==> config.mk <==
export PLATFORM = ihp-sg13g2
export DESIGN_NAME = clint_multi_flat
export DESIGN_NICKNAME = d
export VERILOG_FILES = /design/src/rtl/clint_multi_if.sv /design/src/rtl/clint_multi.sv /design/src/flat_wrapper.sv
export SDC_FILE = /design/constraint.sdc
export NUM_CORES = 1
export LEC_CHECK = 0
export BUFFER_PORTS_ARGS = -buffer_cell sg13g2_buf_2
export CAP_MARGIN = 25
export CORE_MARGIN = 20
export CORE_UTILIZATION = 60
export CTS_CLUSTER_DIAMETER = 40
export DETAILED_ROUTE_END_ITERATION = 6
export PLACE_DENSITY = 0.8
export SLEW_MARGIN = 20
export SYNTH_ARGS = -nofsm -noshare
export SYNTH_HDL_FRONTEND = slang
export SYNTH_SLANG_ARGS = --single-unit
==> constraint.sdc <==
create_clock -name clk -period 6.7 [get_ports clk]
set_clock_uncertainty 0.1 [all_clocks]
set_input_delay 2.01 -clock clk [delete_from_list [all_inputs] [get_ports clk]]
set_output_delay 2.01 -clock clk [all_outputs]
set_load 0.05 [all_outputs]
==> src/rtl/clint_multi_if.sv <==
// Peripheral bus bundle for clint_multi: select, address, write strobe/size, data in and out.
interface clint_multi_if;
  logic        sel;
  logic [15:0] addr;
  logic [2:0]  we;
  logic [31:0] wdata;
  logic [31:0] rdata;

  modport master (
    output sel,
    output addr,
    output we,
    output wdata,
    input  rdata
  );

  modport slave (
    input  sel,
    input  addr,
    input  we,
    input  wdata,
    output rdata
  );
endinterface

==> src/rtl/clint_multi.sv <==
// Multi-hart RISC-V CLINT: per-hart msip and mtimecmp, one shared prescaled 64-bit mtime,
// registered per-hart timer and software interrupt lines.
module clint_multi #(
  parameter int          NUM_HART  = 2,
  parameter int          PRESC_W   = 8,
  parameter int unsigned PRESC_RST = 0
) (
  input  logic                clk,
  input  logic                rst,
  clint_multi_if.slave        bus,
  output logic [NUM_HART-1:0] int_timer,
  output logic [NUM_HART-1:0] int_soft
);

  logic                wr_en;
  logic                msip_hit;
  logic                cmp_hit;
  logic                ctrl_hit;
  logic                mtime_lo_hit;
  logic                mtime_hi_hit;
  logic [11:0]         msip_idx;
  logic [10:0]         cmp_idx;
  logic                tick;
  logic [31:0]         rdata_c;

  logic [NUM_HART-1:0] msip_q, msip_d;
  logic [63:0]         mtimecmp_q [NUM_HART];
  logic [63:0]         mtimecmp_d [NUM_HART];
  logic                en_q, en_d;
  logic [PRESC_W-1:0]  div_q, div_d;
  logic [PRESC_W-1:0]  count_q, count_d;
  logic [63:0]         mtime_q, mtime_d;
  logic [NUM_HART-1:0] int_timer_q, int_timer_d;
  logic [NUM_HART-1:0] int_soft_q, int_soft_d;

  assign wr_en        = bus.sel & bus.we[2] & (bus.we[1:0] == 2'b10);
  assign msip_hit     = (bus.addr[15:14] == 2'b00) && (bus.addr[1:0] == 2'b00);
  assign cmp_hit      = (bus.addr[15:14] == 2'b01) && (bus.addr[1:0] == 2'b00);
  assign ctrl_hit     = (bus.addr == 16'hBFF0);
  assign mtime_lo_hit = (bus.addr == 16'hBFF8);
  assign mtime_hi_hit = (bus.addr == 16'hBFFC);
  assign msip_idx     = bus.addr[13:2];
  assign cmp_idx      = bus.addr[13:3];

  assign tick = en_q && (count_q == div_q);

  always_comb begin
    msip_d = msip_q;
    for (int h = 0; h < NUM_HART; h++) begin
      mtimecmp_d[h] = mtimecmp_q[h];
      if (wr_en && msip_hit && (msip_idx == 12'(h))) begin
        msip_d[h] = bus.wdata[0];
      end
      if (wr_en && cmp_hit && (cmp_idx == 11'(h))) begin
        if (bus.addr[2]) begin
          mtimecmp_d[h][63:32] = bus.wdata;
        end else begin
          mtimecmp_d[h][31:0] = bus.wdata;
        end
      end
    end
  end

  // A ctrl write restarts the divide count so a new divisor takes effect from a clean phase.
  always_comb begin
    en_d    = en_q;
    div_d   = div_q;
    count_d = count_q;
    if (en_q) begin
      count_d = tick ? '0 : count_q + PRESC_W'(1);
    end
    if (wr_en && ctrl_hit) begin
      en_d    = bus.wdata[0];
      div_d   = bus.wdata[PRESC_W+7:8];
      count_d = '0;
    end
  end

  // A half-word write overrides a coinciding tick; no carry crosses into the other half.
  always_comb begin
    mtime_d = mtime_q;
    if (tick) begin
      mtime_d = mtime_q + 64'd1;
    end
    if (wr_en && mtime_lo_hit) begin
      mtime_d = {mtime_q[63:32], bus.wdata};
    end else if (wr_en && mtime_hi_hit) begin
      mtime_d = {bus.wdata, mtime_q[31:0]};
    end
  end

  always_comb begin
    int_soft_d  = msip_q;
    int_timer_d = '0;
    for (int h = 0; h < NUM_HART; h++) begin
      int_timer_d[h] = (mtime_q >= mtimecmp_q[h]);
    end
  end

  always_comb begin
    rdata_c = '0;
    if (bus.sel) begin
      for (int h = 0; h < NUM_HART; h++) begin
        if (msip_hit && (msip_idx == 12'(h))) begin
          rdata_c = {31'b0, msip_q[h]};
        end
        if (cmp_hit && (cmp_idx == 11'(h))) begin
          rdata_c = bus.addr[2] ? mtimecmp_q[h][63:32] : mtimecmp_q[h][31:0];
        end
      end
      if (ctrl_hit) begin
        rdata_c = (32'(div_q) << 8) | {31'b0, en_q};
      end
      if (mtime_lo_hit) begin
        rdata_c = mtime_q[31:0];
      end
      if (mtime_hi_hit) begin
        rdata_c = mtime_q[63:32];
      end
    end
  end

  assign bus.rdata = rdata_c;

  // mtimecmp resets to all-ones so no hart sees a timer interrupt before software programs it.
  always_ff @(posedge clk or posedge rst) begin
    if (rst) begin
      msip_q <= '0;
      for (int h = 0; h < NUM_HART; h++) begin
        mtimecmp_q[h] <= 64'hFFFF_FFFF_FFFF_FFFF;
      end
      en_q        <= 1'b1;
      div_q       <= PRESC_W'(PRESC_RST);
      count_q     <= '0;
      mtime_q     <= '0;
      int_timer_q <= '0;
      int_soft_q  <= '0;
    end else begin
      msip_q <= msip_d;
      for (int h = 0; h < NUM_HART; h++) begin
        mtimecmp_q[h] <= mtimecmp_d[h];
      end
      en_q        <= en_d;
      div_q       <= div_d;
      count_q     <= count_d;
      mtime_q     <= mtime_d;
      int_timer_q <= int_timer_d;
      int_soft_q  <= int_soft_d;
    end
  end

  assign int_timer = int_timer_q;
  assign int_soft  = int_soft_q;

endmodule
==> src/flat_wrapper.sv <==
// flat-port wrapper written by rule: the top's interface ports become plain ports
module clint_multi_flat 
#(
  parameter int          NUM_HART  = 2,
  parameter int          PRESC_W   = 8,
  parameter int unsigned PRESC_RST = 0
)
  (clk, rst, int_timer, int_soft, bus_sel, bus_addr, bus_we, bus_wdata, bus_rdata);
  clint_multi_if bus_i ();
  input  logic clk;
  input  logic rst;
  output logic [NUM_HART-1:0] int_timer;
  output logic [NUM_HART-1:0] int_soft;
  input wire logic [$bits(bus_i.sel)-1:0] bus_sel;
  input wire logic [$bits(bus_i.addr)-1:0] bus_addr;
  input wire logic [$bits(bus_i.we)-1:0] bus_we;
  input wire logic [$bits(bus_i.wdata)-1:0] bus_wdata;
  output wire logic [$bits(bus_i.rdata)-1:0] bus_rdata;
  assign bus_i.sel = bus_sel;
  assign bus_i.addr = bus_addr;
  assign bus_i.we = bus_we;
  assign bus_i.wdata = bus_wdata;
  assign bus_rdata = bus_i.rdata;
  clint_multi #(.NUM_HART(NUM_HART), .PRESC_W(PRESC_W), .PRESC_RST(PRESC_RST)) u_core (.clk(clk), .rst(rst), .bus(bus_i), .int_timer(int_timer), .int_soft(int_soft));
endmodule
==> results of run 1 <==
cell usage after synthesis, types with 2 or more instances:
master,count
sg13g2_a21o_1,9
sg13g2_a21oi_1,120
sg13g2_a221oi_1,43
sg13g2_a22oi_1,93
sg13g2_and2_1,55
sg13g2_and3_1,15
sg13g2_and4_1,8
sg13g2_buf_1,202
sg13g2_buf_16,4
sg13g2_buf_2,47
sg13g2_buf_4,22
sg13g2_buf_8,20
sg13g2_dfrbpq_1,215
sg13g2_inv_1,117
sg13g2_mux2_1,16
sg13g2_nand2_1,223
sg13g2_nand2b_1,14
sg13g2_nand3_1,37
sg13g2_nand3b_1,3
sg13g2_nand4_1,32
sg13g2_nor2_1,170
sg13g2_nor2b_1,9
sg13g2_nor3_1,47
sg13g2_nor4_1,15
sg13g2_nor4_2,2
sg13g2_o21ai_1,258
sg13g2_or2_1,18
sg13g2_or3_1,6
sg13g2_or4_1,8
sg13g2_xnor2_1,66
sg13g2_xor2_1,49
routing by layer:
| metal | vias to the layer above | global-route usage [%] | share of wire, % |
|---|---|---|---|
| Metal5 | - | 0.08302 | 0.31 |
| Metal4 | 22 | 0.3528 | 7.2 |
| Metal3 | 751 | 20.63 | 45 |
| Metal2 | 6565 | 31.03 | 47 |
| Metal1 | 6770 | - | - |
metrics by stage:
stage | setup WS (ns) | total power, mW | cells
2_1_floorplan | 0.7413 | 1.906 | 1951
3_3_place_gp | 0.7276 | 1.915 | 1922
3_5_place_dp | 0.7088 | 1.920 | 1922
4_1_cts | 0.6877 | 3.715 | 2011
5_1_grt | 0.4733 | 3.790 | 2011
6_report | 0.6446 | 3.722 | 2011
worst max-delay path, stage by stage:
cell and delay, ns:
sg13g2_buf_2 0.06, sg13g2_or4_1 0.20, sg13g2_nor4_1 0.22, sg13g2_and3_1 0.28
sg13g2_buf_2 0.19, sg13g2_buf_1 0.18, sg13g2_buf_1 0.20, sg13g2_a22oi_1 0.12
sg13g2_o21ai_1 0.05, sg13g2_and2_1 0.11, sg13g2_a21oi_1 0.04, sg13g2_nor2_1 0.10
sg13g2_buf_2 0.17
cells in the final DEF (no fill, tap or decap), types with 2 or more instances in the layout:
cell / netlist / layout
sg13g2_o21ai_1: 258 / 258
sg13g2_nand2_1: 223 / 223
sg13g2_dfrbpq_1: 215 / 215
sg13g2_buf_1: 202 / 174
sg13g2_nor2_1: 170 / 170
sg13g2_inv_1: 117 / 130
sg13g2_a21oi_1: 120 / 120
sg13g2_a22oi_1: 93 / 93
sg13g2_buf_2: 47 / 92
sg13g2_xnor2_1: 66 / 66
sg13g2_and2_1: 55 / 55
sg13g2_buf_16: 4 / 52
sg13g2_xor2_1: 49 / 49
sg13g2_nor3_1: 47 / 47
sg13g2_a221oi_1: 43 / 43
sg13g2_nand3_1: 37 / 37
sg13g2_nand4_1: 32 / 32
sg13g2_or2_1: 18 / 18
sg13g2_mux2_1: 16 / 16
sg13g2_nor4_1: 15 / 15
sg13g2_and3_1: 15 / 15
sg13g2_nand2b_1: 14 / 14
sg13g2_buf_8: 20 / 14
sg13g2_nor2b_1: 9 / 9
sg13g2_a21o_1: 9 / 9
sg13g2_or4_1: 8 / 8
sg13g2_and4_1: 8 / 8
sg13g2_inv_4: 0 / 7
sg13g2_or3_1: 6 / 6
sg13g2_inv_2: 1 / 4
sg13g2_nand3b_1: 3 / 3
sg13g2_nor4_2: 2 / 2
path summary, 6_finish.rpt:
| check | startpoint | end | cells past startpoint |
|---|---|---|---|
| max | bus_addr[10] | bus_rdata[22] | 13 |
| max in group asynchronous | rst | u_core.mtimecmp_q[18] | 7 |
| min | u_core.int_soft_d[1] | u_core.int_soft[1] | 0 |
| max reg2reg | u_core.mtime_q[5] | u_core.mtime_q[63] | 9 |
| min in group asynchronous | rst | u_core.mtimecmp_q[124] | 2 |
| min reg2reg | u_core.int_soft_d[1] | u_core.int_soft[1] | 0 |
cells by family (layout without fill, tap and decap cells):
group / count (synthesis) / in the layout / share of synthesized area (%)
compound gates: 524 / 524 / 19.31
mux: 18 / 18 / 1.296
simple gates: 666 / 666 / 20.94
xor+xnor: 115 / 115 / 6.210
buf+inv: 413 / 473 / 13.06
flops: 215 / 215 / 39.19
flip-flops by register name, indices dropped and copies added (netlist names):
signal,count
u_core.int_timer,2
u_core.mtime_q,64
u_core.count_q,8
u_core.int_soft_d,2
u_core.int_soft,2
u_core.div_q,8
u_core.mtimecmp_q,128
u_core.en_q,1
cell type report:
cell class,count,area share [%]
clock inverter,23,0.5824
clock buffer,66,9.281
inverter,118,2.223
multi-input combinational,1323,44.32
timing repair buffer,266,7.240
sequential,215,36.35
report_power, final:
part / switching, mW / internal (mW)
Clock: 0.522 / 1.29
Sequential: 0.0212 / 1.76
Combinational: 0.0831 / 0.0453
==> impl_metrics.xml, run 1 <==
<?xml version="1.0" encoding="UTF-8"?>
<metrics>
  <group name="cells_and_area">
    <metric name="layout.filler_cells" unit="">2204</metric>
    <metric name="finalCoreUtilization" unit="%">65.98</metric>
    <metric name="drive_gt1_share" unit="%">8.802</metric>
    <metric name="multi_input_comb_area" unit="sq mm">0.01284</metric>
    <metric name="area.growth.synth_to_final" unit="%">7.775</metric>
    <metric name="nets" unit="">2032</metric>
    <metric name="antenna-diode-count" unit="">0</metric>
    <metric name="design_area" unit="sq mm">0.02897</metric>
    <metric name="area.sequential" unit="sq mm">0.01053</metric>
  </group>
  <group name="detailed_routing">
    <metric name="postRouteWirelength" unit="um">61680</metric>
    <metric name="drt_antenna_net_count" unit="">0</metric>
    <metric name="drt-vias-per-instance" unit="">7.015</metric>
    <metric name="wirelength_metal2" unit="um">29030</metric>
    <metric name="detail_route.wl_per_cell" unit="um">30.67</metric>
    <metric name="drtPass1Iterations" unit="">5</metric>
    <metric name="via_count" unit="">14108</metric>
    <metric name="detail_route.iter0.violations" unit="">1191</metric>
    <metric name="detailroute.wirelength.metal3" unit="um">28010</metric>
    <metric name="wl_metal4" unit="um">4452</metric>
    <metric name="route.detailed.drc" unit="">0</metric>
  </group>
  <group name="timing">
    <metric name="timing.hold.ws" unit="ns">0.1238</metric>
    <metric name="min_period_over_period" unit="%">90.38</metric>
    <metric name="timing.final.hold_violations" unit="">0</metric>
    <metric name="fanout_violations" unit="">0</metric>
    <metric name="achievable-frequency" unit="GHz">0.1651</metric>
    <metric name="max_slew.worst_pin.slew" unit="ns">0.6489</metric>
    <metric name="setup_tns" unit="ns">0</metric>
    <metric name="timing.max_slew.rel_slack" unit="%">74.12</metric>
    <metric name="final-setup-viol-count" unit="">0</metric>
    <metric name="drv_slew" unit="">0</metric>
    <metric name="rsz_0062_raised_after_global_routing" unit="">false</metric>
    <metric name="final_period_minus_worst_setup_slack" unit="ns">6.055</metric>
  </group>
  <group name="clocking">
    <metric name="post-cts-setup-buffer-count" unit="">0</metric>
    <metric name="cts_root_buffer" unit="">sg13g2_buf_8</metric>
    <metric name="max-clock-path-buffers" unit="">3</metric>
    <metric name="tritoncts.num_buffers" unit="">54</metric>
    <metric name="cts_repair_resize_count" unit="">0</metric>
    <metric name="cts_hold_buffers" unit="">0</metric>
    <metric name="clock_slew_seen_by_the_registers_of_the_worst_setup_and_hold_paths" unit="ns">0.02</metric>
    <metric name="ctsHtreeMaxLevel" unit="">3</metric>
    <metric name="clkLatencyLatePin" unit="ns">0.32</metric>
    <metric name="cts_tree" unit="">built</metric>
    <metric name="clkSinkCount" unit="">215</metric>
  </group>
  <group name="power_and_ir_drop">
    <metric name="power_leakage" unit="nW">1111</metric>
    <metric name="max-vdd-ir-drop" unit="mV">2.467</metric>
    <metric name="powerDensity" unit="mW/mm^2">128.5</metric>
  </group>
  <group name="placement">
    <metric name="numPortBuffers" unit="">89</metric>
    <metric name="detailed_place.area" unit="sq mm">0.02611</metric>
    <metric name="dp_hpwl" unit="um">46860</metric>
    <metric name="globalplace.congestion" unit="">0.5163</metric>
  </group>
  <group name="floorplan">
    <metric name="core_region_area" unit="sq mm">0.04391</metric>
    <metric name="num_rows" unit="">55</metric>
    <metric name="tapCellCount" unit="">0</metric>
    <metric name="initial_core_util" unit="%">61.22</metric>
    <metric name="die_area" unit="sq mm">0.06334</metric>
    <metric name="chipWidth" unit="um">251.7</metric>
    <metric name="ports" unit="">90</metric>
    <metric name="die_h" unit="um">251.7</metric>
  </group>
  <group name="setup_path">
    <metric name="arrival_time_at_the_worst_endpoint" unit="ns">3.95</metric>
    <metric name="cp_data_required_time" unit="ns">4.59</metric>
    <metric name="critical_path.startpoint_type" unit="">input pin</metric>
    <metric name="setup_crit_end_kind" unit="">primary output</metric>
    <metric name="ff2ff_setup_slack" unit="ns">3.78</metric>
    <metric name="path_max_fanout" unit="">8</metric>
    <metric name="path_class" unit="">input pin to primary output</metric>
  </group>
  <group name="logic_synthesis">
    <metric name="syn-instance-count" unit="">1951</metric>
    <metric name="synth_largest_area_cell" unit="">sg13g2_dfrbpq_1</metric>
    <metric name="synth_ff_type" unit="">sg13g2_dfrbpq_1</metric>
    <metric name="avgSynthCellArea" unit="sq um">13.78</metric>
    <metric name="synth-warning-count" unit="">1</metric>
    <metric name="synth.ff_latch_count" unit="">215</metric>
    <metric name="postSynthNetCount" unit="">2005</metric>
    <metric name="post_synth_num_cell_types" unit="">39</metric>
    <metric name="ys_seq_area_share" unit="%">39.19</metric>
    <metric name="netlist_top_cells_area" unit="">sg13g2_dfrbpq_1 (39%), sg13g2_o21ai_1 (8.7%), sg13g2_nand2_1 (6.0%), sg13g2_buf_1 (5.5%), sg13g2_nor2_1 (4.6%)</metric>
    <metric name="synth.cell_area" unit="sq mm">0.02688</metric>
    <metric name="synth_top_cell_area_share" unit="%">39.19</metric>
  </group>
  <group name="global_route">
    <metric name="grt_max_degree" unit="">9</metric>
    <metric name="grt_pass1_wl" unit="um">94820</metric>
    <metric name="globalRouteOverflowTotal" unit="">0</metric>
    <metric name="grt_pass1_vias" unit="">13543</metric>
    <metric name="gr_util_all_layers" unit="%">12.76</metric>
    <metric name="antenna_found_initial" unit="">0</metric>
  </group>
  <group name="run_status">
    <metric name="outcome" unit="">finished clean</metric>
  </group>
  <group name="min_path">
    <metric name="min_path_type" unit="">flop to flop</metric>
  </group>
  <group name="flow_run">
    <metric name="cap_violations" unit="">0</metric>
  </group>
</metrics>
Power figures use the tool's default switching activity.
==> run 2: changes to the inputs <==
--- a/config.mk
+++ b/config.mk
@@ -7,7 +7,7 @@
 export LEC_CHECK = 0
 export BUFFER_PORTS_ARGS = -buffer_cell sg13g2_buf_2
 export CAP_MARGIN = 25
-export CORE_MARGIN = 20
+export CORE_MARGIN = 30
 export CORE_UTILIZATION = 60
 export CTS_CLUSTER_DIAMETER = 40
 export DETAILED_ROUTE_END_ITERATION = 6
==> impl_metrics.xml, run 2 (synthesized netlist as in run 1, its figures left out) <==
<?xml version="1.0" encoding="UTF-8"?>
<metrics>
  <group name="clocking">
    <metric name="cts_hold_buffers" unit="">0</metric>
    <metric name="cts_repair_resize_count" unit="">0</metric>
    <metric name="cts_root_buffer" unit="">sg13g2_buf_8</metric>
    <metric name="clkLatencyLatePin" unit="ns">0.31</metric>
    <metric name="clkSinkCount" unit="">215</metric>
    <metric name="ctsHtreeMaxLevel" unit="">3</metric>
    <metric name="post-cts-setup-buffer-count" unit="">0</metric>
    <metric name="clock_slew_seen_by_the_registers_of_the_worst_setup_and_hold_paths" unit="ns">0.02</metric>
    <metric name="max-clock-path-buffers" unit="">3</metric>
    <metric name="cts_tree" unit="">built</metric>
    <metric name="tritoncts.num_buffers" unit="">49</metric>
  </group>
  <group name="timing">
    <metric name="achievable-frequency" unit="GHz">0.1654</metric>
    <metric name="final-setup-viol-count" unit="">0</metric>
    <metric name="timing.max_slew.rel_slack" unit="%">72.80</metric>
    <metric name="rsz_0062_raised_after_global_routing" unit="">false</metric>
    <metric name="final_worst_path_setup_slack" unit="ns">0.6538</metric>
    <metric name="max_slew.worst_pin.slew" unit="ns">0.6821</metric>
    <metric name="min_period_over_period" unit="%">90.24</metric>
    <metric name="timing.final.hold_violations" unit="">0</metric>
    <metric name="setup_tns" unit="ns">0</metric>
    <metric name="drv_slew" unit="">0</metric>
    <metric name="fanout_violations" unit="">0</metric>
    <metric name="final_period_minus_worst_setup_slack" unit="ns">6.046</metric>
  </group>
  <group name="placement">
    <metric name="place_worst_setup_slack" unit="ns">0.7639</metric>
    <metric name="dp_hpwl" unit="um">48340</metric>
    <metric name="numPortBuffers" unit="">89</metric>
    <metric name="globalplace.congestion" unit="">0.5202</metric>
  </group>
  <group name="power_and_ir_drop">
    <metric name="pwr-share-comb" unit="%">3.5</metric>
    <metric name="seq_power_share" unit="%">49.6</metric>
    <metric name="power_leakage" unit="nW">1118</metric>
    <metric name="internal-power" unit="mW">2.986</metric>
    <metric name="clkPwrFrac" unit="%">46.8</metric>
    <metric name="powerDensity" unit="mW/mm^2">124.9</metric>
    <metric name="fraction_of_power_spent_switching_nets" unit="%">16.79</metric>
    <metric name="max-vdd-ir-drop" unit="mV">3.758</metric>
    <metric name="post-layout-total-power" unit="mW">3.590</metric>
    <metric name="switchingPower" unit="mW">0.6026</metric>
  </group>
  <group name="floorplan">
    <metric name="ports" unit="">90</metric>
    <metric name="die_h" unit="um">271.7</metric>
    <metric name="tapCellCount" unit="">0</metric>
    <metric name="num_rows" unit="">55</metric>
    <metric name="chipWidth" unit="um">271.7</metric>
    <metric name="die_area" unit="sq mm">0.07380</metric>
    <metric name="core_region_area" unit="sq mm">0.04391</metric>
    <metric name="initial_core_util" unit="%">61.22</metric>
  </group>
  <group name="detailed_routing">
    <metric name="route.detailed.drc" unit="">0</metric>
    <metric name="postRouteWirelength" unit="um">63250</metric>
    <metric name="detail_route.iter0.violations" unit="">1243</metric>
    <metric name="drtPass1Iterations" unit="">5</metric>
    <metric name="drt-vias-per-instance" unit="">7.167</metric>
    <metric name="drt_antenna_net_count" unit="">0</metric>
    <metric name="via_count" unit="">14349</metric>
    <metric name="detail_route.wl_per_cell" unit="um">31.59</metric>
  </group>
  <group name="global_route">
    <metric name="grt_pass1_vias" unit="">13443</metric>
    <metric name="grt_max_degree" unit="">9</metric>
    <metric name="globalRouteOverflowTotal" unit="">0</metric>
    <metric name="grt_pass1_wl" unit="um">95670</metric>
    <metric name="antenna_found_initial" unit="">0</metric>
    <metric name="gr_util_all_layers" unit="%">11.02</metric>
  </group>
  <group name="cells_and_area">
    <metric name="most_frequent_cells_in_the_layout" unit="">sg13g2_o21ai_1 (258), sg13g2_nand2_1 (223), sg13g2_dfrbpq_1 (215)</metric>
    <metric name="area.growth.synth_to_final" unit="%">6.884</metric>
    <metric name="antenna-diode-count" unit="">0</metric>
    <metric name="largestRegisters" unit="">u_core.mtimecmp_q x128, u_core.mtime_q x64</metric>
    <metric name="layout.filler_cells" unit="">2207</metric>
    <metric name="drive_gt1_share" unit="%">8.791</metric>
    <metric name="largest_register_ff_count" unit="">128</metric>
    <metric name="largest_register" unit="">u_core.mtimecmp_q</metric>
    <metric name="most_common_cell_after_layout_fill_and_taps_aside" unit="">sg13g2_o21ai_1</metric>
    <metric name="nets" unit="">2027</metric>
    <metric name="finalCoreUtilization" unit="%">65.44</metric>
  </group>
  <group name="setup_path">
    <metric name="setup_crit_end_kind" unit="">primary output</metric>
    <metric name="crit_family" unit="">simple AND/OR/NAND/NOR gates</metric>
    <metric name="r2r_cells" unit="">9</metric>
    <metric name="highest_delay_cell_along_the_critical_path" unit="">sg13g2_and3_1</metric>
    <metric name="arrival_time_at_the_worst_endpoint" unit="ns">3.94</metric>
    <metric name="crit_path_cell_trace" unit="">buf_2 &gt; nand4_1 &gt; nor4_1 &gt; and3_1 &gt; buf_8 &gt; buf_2 &gt; buf_1 &gt; a22oi_1 &gt; o21ai_1 &gt; and2_1 &gt; a21oi_1 &gt; nor2_1 &gt; buf_2</metric>
    <metric name="path_class" unit="">input pin to primary output</metric>
    <metric name="crit-reg2reg-capture" unit="">u_core.mtime_q[63]</metric>
    <metric name="worst_flop_to_flop_path_startpoint" unit="">u_core.mtime_q[5]</metric>
    <metric name="timing.critical_path.slowest_cell_delay" unit="ns">0.34</metric>
    <metric name="cp.buffers_inverters" unit="">5</metric>
    <metric name="critical_path.startpoint_type" unit="">input pin</metric>
    <metric name="path_max_fanout" unit="">8</metric>
    <metric name="ff2ff_setup_slack" unit="ns">3.79</metric>
    <metric name="worst-path-stages" unit="">13</metric>
    <metric name="cp_data_required_time" unit="ns">4.59</metric>
    <metric name="timing.critical_path.mode_cell" unit="">sg13g2_buf_2</metric>
  </group>
  <group name="min_path">
    <metric name="worst_hold_path_cell_count" unit="">0</metric>
    <metric name="hp-start" unit="">u_core.int_soft_d[1]</metric>
    <metric name="min_path_type" unit="">flop to flop</metric>
    <metric name="timing.hold.worst_endpoint" unit="">u_core.int_soft[1]</metric>
  </group>
  <group name="flow_run">
    <metric name="cap_violations" unit="">0</metric>
  </group>
  <group name="run_status">
    <metric name="outcome" unit="">finished clean</metric>
  </group>
</metrics>
run 2: cell type report:
class                           instances  area (sq um)  share of cell area [%]
Multi-Input combinational cell       1323         12840                   44.69
Sequential cell                       215         10530                   36.66
Inverter                              118         644.1                   2.242
Timing Repair Buffer                  266          2112                   7.350
Clock buffer                           62          2464                   8.575
Clock inverter                         18         139.7                  0.4862
run 2: worst max path at each step:
stage	start	to
after floorplan	rst	u_core.count_q[0]
after CTS	bus_addr[4]	bus_rdata[23]
after global routing	bus_addr[4]	bus_rdata[23]
after global placement	bus_addr[10]	bus_rdata[3]
after detailed placement	bus_addr[4]	bus_rdata[23]
final	bus_addr[4]	bus_rdata[23]
run 2: metrics by stage:
step | hold WS, ns | area [sq um] | instances
3_3_place_gp | 0.1120 | 26130 | 1922
6_report | 0.1209 | 28730 | 2002
2_1_floorplan | 0.1022 | 26880 | 1951
4_1_cts | 0.1195 | 28730 | 2002
3_5_place_dp | 0.1163 | 26130 | 1922
5_1_grt | 0.1316 | 28730 | 2002
run 2: power by group through the flow:
stage                     sequential [mW]  combinational [mW]  clock (mW)
after floorplan                      1.80               0.111           0
after global placement               1.79               0.122           0
after detailed placement             1.79               0.126           0
after CTS                            1.78               0.126        1.68
after global routing                 1.78               0.140        1.73
final                                1.78               0.127        1.68
run 2: layer usage:
layer   up-vias  track usage (%)  wire length (um)
Metal2     6795            27.28             29640
Metal3      777            17.47             28250
Metal1     6762                -                 -
Metal4       15           0.3515              5215
Metal5        -          0.01407               149
